## src/rtl/regfile_pkg.sv

```systemverilog
// Shared widths, constants and types for the multi-port register file.
// Latency: n/a (declarations only).
// Backpressure: n/a (declarations only).
package regfile_pkg;
    localparam int REGFILE_DW = 32;
    localparam int REGFILE_AW = 5;
    localparam int ZERO_REG   = 0;

    typedef logic [REGFILE_AW-1:0] reg_addr_t;
    typedef logic [REGFILE_DW-1:0] reg_data_t;
endpackage

```

## src/rtl/regfile_scoreboard.sv

```systemverilog
// Pending-write scoreboard: one busy bit per register, set on issue, cleared on writeback.
// Latency: set/clear visible one cycle after the edge; busy_any is combinational from state.
// Backpressure: none; issue and clears are accepted every cycle.
//
// Ports: clk, reset (sync active-high), issue_valid/issue_reg (set), clr_en[1:0]/clr_reg
// (clear, port w at [w*AW +: AW]), busy (vector, bit 0 always 0), busy_any (OR of busy).
module regfile_scoreboard
    import regfile_pkg::*;
#(
    parameter int AW = REGFILE_AW
) (
    input  logic                 clk,
    input  logic                 reset,
    input  logic                 issue_valid,
    input  logic [AW-1:0]        issue_reg,
    input  logic [1:0]           clr_en,
    input  logic [2*AW-1:0]      clr_reg,
    output logic [(1<<AW)-1:0]   busy,
    output logic                 busy_any
);
    localparam int DEPTH = 1 << AW;

    logic [DEPTH-1:0] busy_nxt;

    always_comb begin
        busy_nxt = busy;
        for (int w = 0; w < 2; w++) begin
            if (clr_en[w] && (clr_reg[w*AW +: AW] != AW'(ZERO_REG)))
                busy_nxt[clr_reg[w*AW +: AW]] = 1'b0;
        end
        // Issue is applied after clears: a new issue supersedes a completing write.
        if (issue_valid && (issue_reg != AW'(ZERO_REG)))
            busy_nxt[issue_reg] = 1'b1;
        busy_nxt[ZERO_REG] = 1'b0;
    end

    always_ff @(posedge clk) begin
        if (reset)
            busy <= '0;
        else
            busy <= busy_nxt;
    end

    // Masked by reset so status reads clean even before the first reset edge.
    assign busy_any = (|busy) & ~reset;
endmodule

```

## src/rtl/regfile_mp.sv

```systemverilog
// Multi-port register file: NR combinational reads, 2 synchronous writes, r0 hardwired to zero.
// Latency: reads 0 cycles; writes visible next cycle (same cycle when REGFILE_BYPASS_EN defined).
// Backpressure: none; all reads/writes accepted every cycle, hazards reported via rbusy.
//
// Ports: clk, reset (sync active-high); regwrite/wreg/wdata (write port w at slice w);
// rreg/rdata/rbusy (read port r at slice r); issue_valid/issue_reg mark a register pending;
// busy_any is the OR of all pending marks.
// Config macro: REGFILE_BYPASS_EN enables write-to-read forwarding and busy masking.
module regfile_mp
    import regfile_pkg::*;
#(
    parameter int DW = REGFILE_DW,
    parameter int AW = REGFILE_AW,
    parameter int NR = 2
) (
    input  logic               clk,
    input  logic               reset,
    input  logic [1:0]         regwrite,
    input  logic [2*AW-1:0]    wreg,
    input  logic [2*DW-1:0]    wdata,
    input  logic [NR*AW-1:0]   rreg,
    output logic [NR*DW-1:0]   rdata,
    output logic [NR-1:0]      rbusy,
    input  logic               issue_valid,
    input  logic [AW-1:0]      issue_reg,
    output logic               busy_any
);
    localparam int DEPTH = 1 << AW;

    logic [DEPTH-1:0][DW-1:0] mem;
    logic [DEPTH-1:0]         busy;

    // Port 1 is applied last so it wins a same-address conflict.
    always_ff @(posedge clk) begin
        if (reset) begin
            mem <= '0;
        end else begin
            for (int w = 0; w < 2; w++) begin
                if (regwrite[w] && (wreg[w*AW +: AW] != AW'(ZERO_REG)))
                    mem[wreg[w*AW +: AW]] <= wdata[w*DW +: DW];
            end
        end
    end

    regfile_scoreboard #(.AW(AW)) u_scoreboard (
        .clk         (clk),
        .reset       (reset),
        .issue_valid (issue_valid),
        .issue_reg   (issue_reg),
        .clr_en      (regwrite),
        .clr_reg     (wreg),
        .busy        (busy),
        .busy_any    (busy_any)
    );

    for (genvar r = 0; r < NR; r++) begin : g_rd
        logic [AW-1:0] ra;
        logic [DW-1:0] rd;
        logic          rb;

        always_comb begin
            ra = rreg[r*AW +: AW];
            rd = mem[ra];
            rb = busy[ra] & ~reset;
`ifdef REGFILE_BYPASS_EN
            // Later port overrides earlier, matching write priority.
            for (int w = 0; w < 2; w++) begin
                if (regwrite[w] && (wreg[w*AW +: AW] == ra)) begin
                    rd = wdata[w*DW +: DW];
                    rb = 1'b0;
                end
            end
`endif
            if (ra == AW'(ZERO_REG)) begin
                rd = '0;
                rb = 1'b0;
            end
        end

        assign rdata[r*DW +: DW] = rd;
        assign rbusy[r]          = rb;
    end
endmodule
```

## config.mk

```make
export PLATFORM = ihp-sg13g2
export DESIGN_NAME = regfile_mp
export DESIGN_NICKNAME = d
export VERILOG_FILES = /design/src/rtl/regfile_pkg.sv /design/src/rtl/regfile_scoreboard.sv /design/src/rtl/regfile_mp.sv
export SDC_FILE = /design/constraint.sdc
export NUM_CORES = 2
export LEC_CHECK = 0
export BUFFER_PORTS_ARGS = -buffer_cell sg13g2_buf_2
export CORE_MARGIN = 17
export CORE_UTILIZATION = 47
export DETAILED_ROUTE_END_ITERATION = 8
export PLACE_DENSITY = 0.67
export SLEW_MARGIN = 0
export SYNTH_ARGS = -nofsm -noshare
export SYNTH_HDL_FRONTEND = slang
export SYNTH_HIERARCHICAL = 1
export SYNTH_SLANG_ARGS = --single-unit
```

## constraint.sdc

```tcl
create_clock -name clk -period 1.5 [get_ports clk]
set_input_delay 0.075 -clock clk [delete_from_list [all_inputs] [get_ports clk]]
set_output_delay 0.075 -clock clk [all_outputs]
set_load 0.01 [all_outputs]
```

==> flow_summary.ini <==
[status]
status = complete, but fails checks
violations = fanout limit, setup timing

[clocking]
cts_tree = done
cts_max_path_buffers = 4
cts_made_buffers = 177
cts_sinks = 1023
cts_root_buffer = buf_16
clk_latency_ns = 0.43
h-tree-depth = 5
clk_pin_slew_ns = 0.02

[critical_path]
cp_slowest_cell = a221oi_1
endpoint = rdata[6]
ff2ff_setup_slack_ns = 0.43
arrival_ns = 1.72
cp.required_ns = 1.42
crit_buf_inv = 3
critPathKind = register to output pin
critPathTopFamily = compound AO/OA/AOI/OAI gates
crit_chain = mux4_1 > mux2_1 > a221oi_1 > buf_2 > a221oi_1 > buf_2 > buf_8
startpoint_type = register
startpoint = mem[646]$_SDFF_PP0_
cp_max_fo = 3
worst-path-stages = 7
rr_worst_depth = 4
slowest_delay_ns = 0.33
r2r_end = u_scoreboard/busy[4]$_SDFF_PP0_
end_kind = output pin
worstReg2RegStart = u_scoreboard/busy[4]$_SDFF_PP0_

[die]
die_y_um = 577
dieArea_um2 = 333000
core_area_um2 = 293000
nWellTaps = 0
initial_core_util_pct = 47.3
io_pins = 161
num_rows = 143
die_w_um = 577

[yosys]
synthSimpleGateAreaFrac_pct = 22.7
syn_avg_cell_area_um2 = 18.3
syn_inst = 7571
ys_warn_count = 4
ys_seq_area_share_pct = 36.2
synth_xor_area_share_pct = 0
synthMuxAreaShare_pct = 26.7
ys_types = 40
synthFlopType = dfrbpq_1
synth_compound_area_share_pct = 4.05
syn_area_um2 = 139000
ys_ff_latch = 1023
synth_comb_area_leader = multiplexers

[drt]
dr_wl_metal3_mm = 196
wirelength_mm = 460
dr_total_vias = 70900
remaining_drc_errors = 0
firstDrtPassIters = 5
wl_per_cell_um = 47.0
final_antenna_net_count = 0
vias_per_cell = 7.25
wl_metal4_mm = 57.1
wl_metal2_mm = 205
drt_iter0_drc = 7607

[sta]
setup_viol = 45
setup_ws_ns = -0.292
final_max_slew_viol_count = 0
max_freq_mhz = 558
finalClockSkew_ns = 0
finalCritPeriodShare_pct = 119
drv_fanout = 2
period_minus_slack_ns = 1.79
relSlewSlack_pct = 76.9
hold_viol_final = 0
worst_slew_pin_slew_ns = 0.580
rsz0062_at_grt = true

[final_layout]
stdcell_count = 9784
area_growth_pct = 19.6
finalNetCount = 9876
drive_above_1_share_pct = 22.5
utilization_pct = 56.5

[global_routing]
grt_max_degree = 17
grt_pass1_wl_mm = 628
gr-total-overflow = 0
track_usage_pct = 17.1
antenna_found_initial = 9
first_global_vias = 66500

[power_and_ir_drop]
ir_drop_mv = 13.8
power_leakage_nw = 9190
power.density_nw_per_um2 = 437

[job]
drv_cap = 0

[place]
post-place-ws_ns = -0.553
hpwl_mm = 355
place_inst = 9437
port_buffers = 160
gp_congestion = 0.553

[hold_path]
hold_path_class = input port to register
==> sequential cells by signal (all words and copies together), names as in the netlist <==
name	count
mem	992
u_scoreboard/busy	31
==> layout make-up <==
type | instances | area, um2
clock inverter | 1 | 5.44
tie | 1024 | 7430
clock buffer | 177 | 8030
fill | 15200 | 127000
timing repair buffer | 2050 | 25000
sequential | 1023 | 50700
multi-input combinational | 5480 | 74500
antenna | 3 | 16.3
inverter | 26 | 152
==> repair_timing <==
item                                    CTS  global route
gates resized for setup                 359           103
hold buffers                             88             0
endpoints found under the setup margin   67            68
pin swaps                               116            70
setup buffers                            65            27
endpoints found under the hold margin   532             0
==> report_power, final <==
part | internal, mW | switching [mW] | total [mW]
logic | 3.62 | 4.12 | 7.74
clock network | 17.2 | 9.42 | 26.6
registers | 37.7 | 0.298 | 38.0
==> worst min-delay path, cell delays in order <==
cell,delay [ns]
buf_2,0.12
nor2b_2,0.12
nand3_1,0.07
o21ai_1,0.06
o21ai_1,0.08
==> metrics by stage <==
stage	setup TNS, ns	area, um2	total power [mW]	hold slack, ns
4_1_cts	-9.19	165000	71.8	0.00716
3_3_place_gp	-8.80	154000	45.3	0.287
5_1_grt	-14.66	166000	73.5	0.0207
6_report	-3.28	166000	72.4	0.154
3_5_place_dp	-39.70	154000	45.4	0.307
2_1_floorplan	0	146000	42.9	0.176
==> cells in the final DEF (no fill, tap or decap), types with 41 or more instances in the layout <==
cell type      count
nor2b_1          159
buf_1            895
dfrbpq_2         295
mux4_1           461
buf_4            237
dfrbpq_1         728
dlygate4sd3_1     88
a221oi_1         204
a22oi_1          109
buf_2            460
nand2b_1          57
buf_8            337
tiehi           1023
nor3_2           392
nor3_1           629
buf_16           210
nand2_1           64
nand3_1           41
mux2_1          1059
nor2_2           165
o21ai_1           96
nor2_1          1773
==> cell usage after synthesis (all sizes together) (6+ instances only) <==
| master | instances | area share, % |
|---|---|---|
| nor3 | 1021 | 8.7 |
| a22oi | 109 | 0.85 |
| dfrbpq | 1023 | 36 |
| inv | 26 | 0.11 |
| a21o | 7 | 0.064 |
| o21ai | 96 | 0.63 |
| nand3 | 41 | 0.27 |
| nand4 | 40 | 0.31 |
| and2 | 33 | 0.22 |
| nor2 | 1938 | 11 |
| buf | 1039 | 10 |
| or2 | 31 | 0.20 |
| a221oi | 204 | 2.1 |
| nand2b | 61 | 0.40 |
| nor4 | 16 | 0.15 |
| mux2 | 1069 | 14 |
| or4 | 6 | 0.063 |
| nor2b | 172 | 1.2 |
| nand2 | 104 | 0.56 |
| nand3b | 7 | 0.064 |
| mux4 | 461 | 13 |
| a21oi | 56 | 0.37 |
==> worst min path at each step <==
| stage | cells after the start | slack [ns] | endpoint | from |
|---|---|---|---|---|
| detailed placement | 3 | 0.31 | u_scoreboard/busy[24]$_SDFF_PP0_ | issue_reg[3] |
| global route | 6 | 0.02 | mem[113]$_SDFF_PP0_ | regwrite[1] |
| floorplan | 2 | 0.18 | u_scoreboard/busy[12]$_SDFF_PP0_ | issue_reg[2] |
| finish | 5 | 0.15 | u_scoreboard/busy[9]$_SDFF_PP0_ | wreg[6] |
| CTS | 5 | 0.007 | u_scoreboard/busy[9]$_SDFF_PP0_ | wreg[6] |
| global placement | 3 | 0.29 | u_scoreboard/busy[24]$_SDFF_PP0_ | issue_reg[3] |
==> kinds of logic after synthesis <==
family                 count (synthesis)
AO/OA/AOI/OAI                        472
other                                  3
buffers and inverters               1065
flip-flops                          1023
AND/OR/NAND/NOR                     3478
multiplexers                        1530
==> metal layers <==
metal / part of all wire (%) / GRT usage (%)
Metal5: 0.41 / 0.0783
Metal4: 12 / 3.84
Metal3: 43 / 26.3
Metal2: 45 / 39.8
Power figures use the tool's default switching activity.
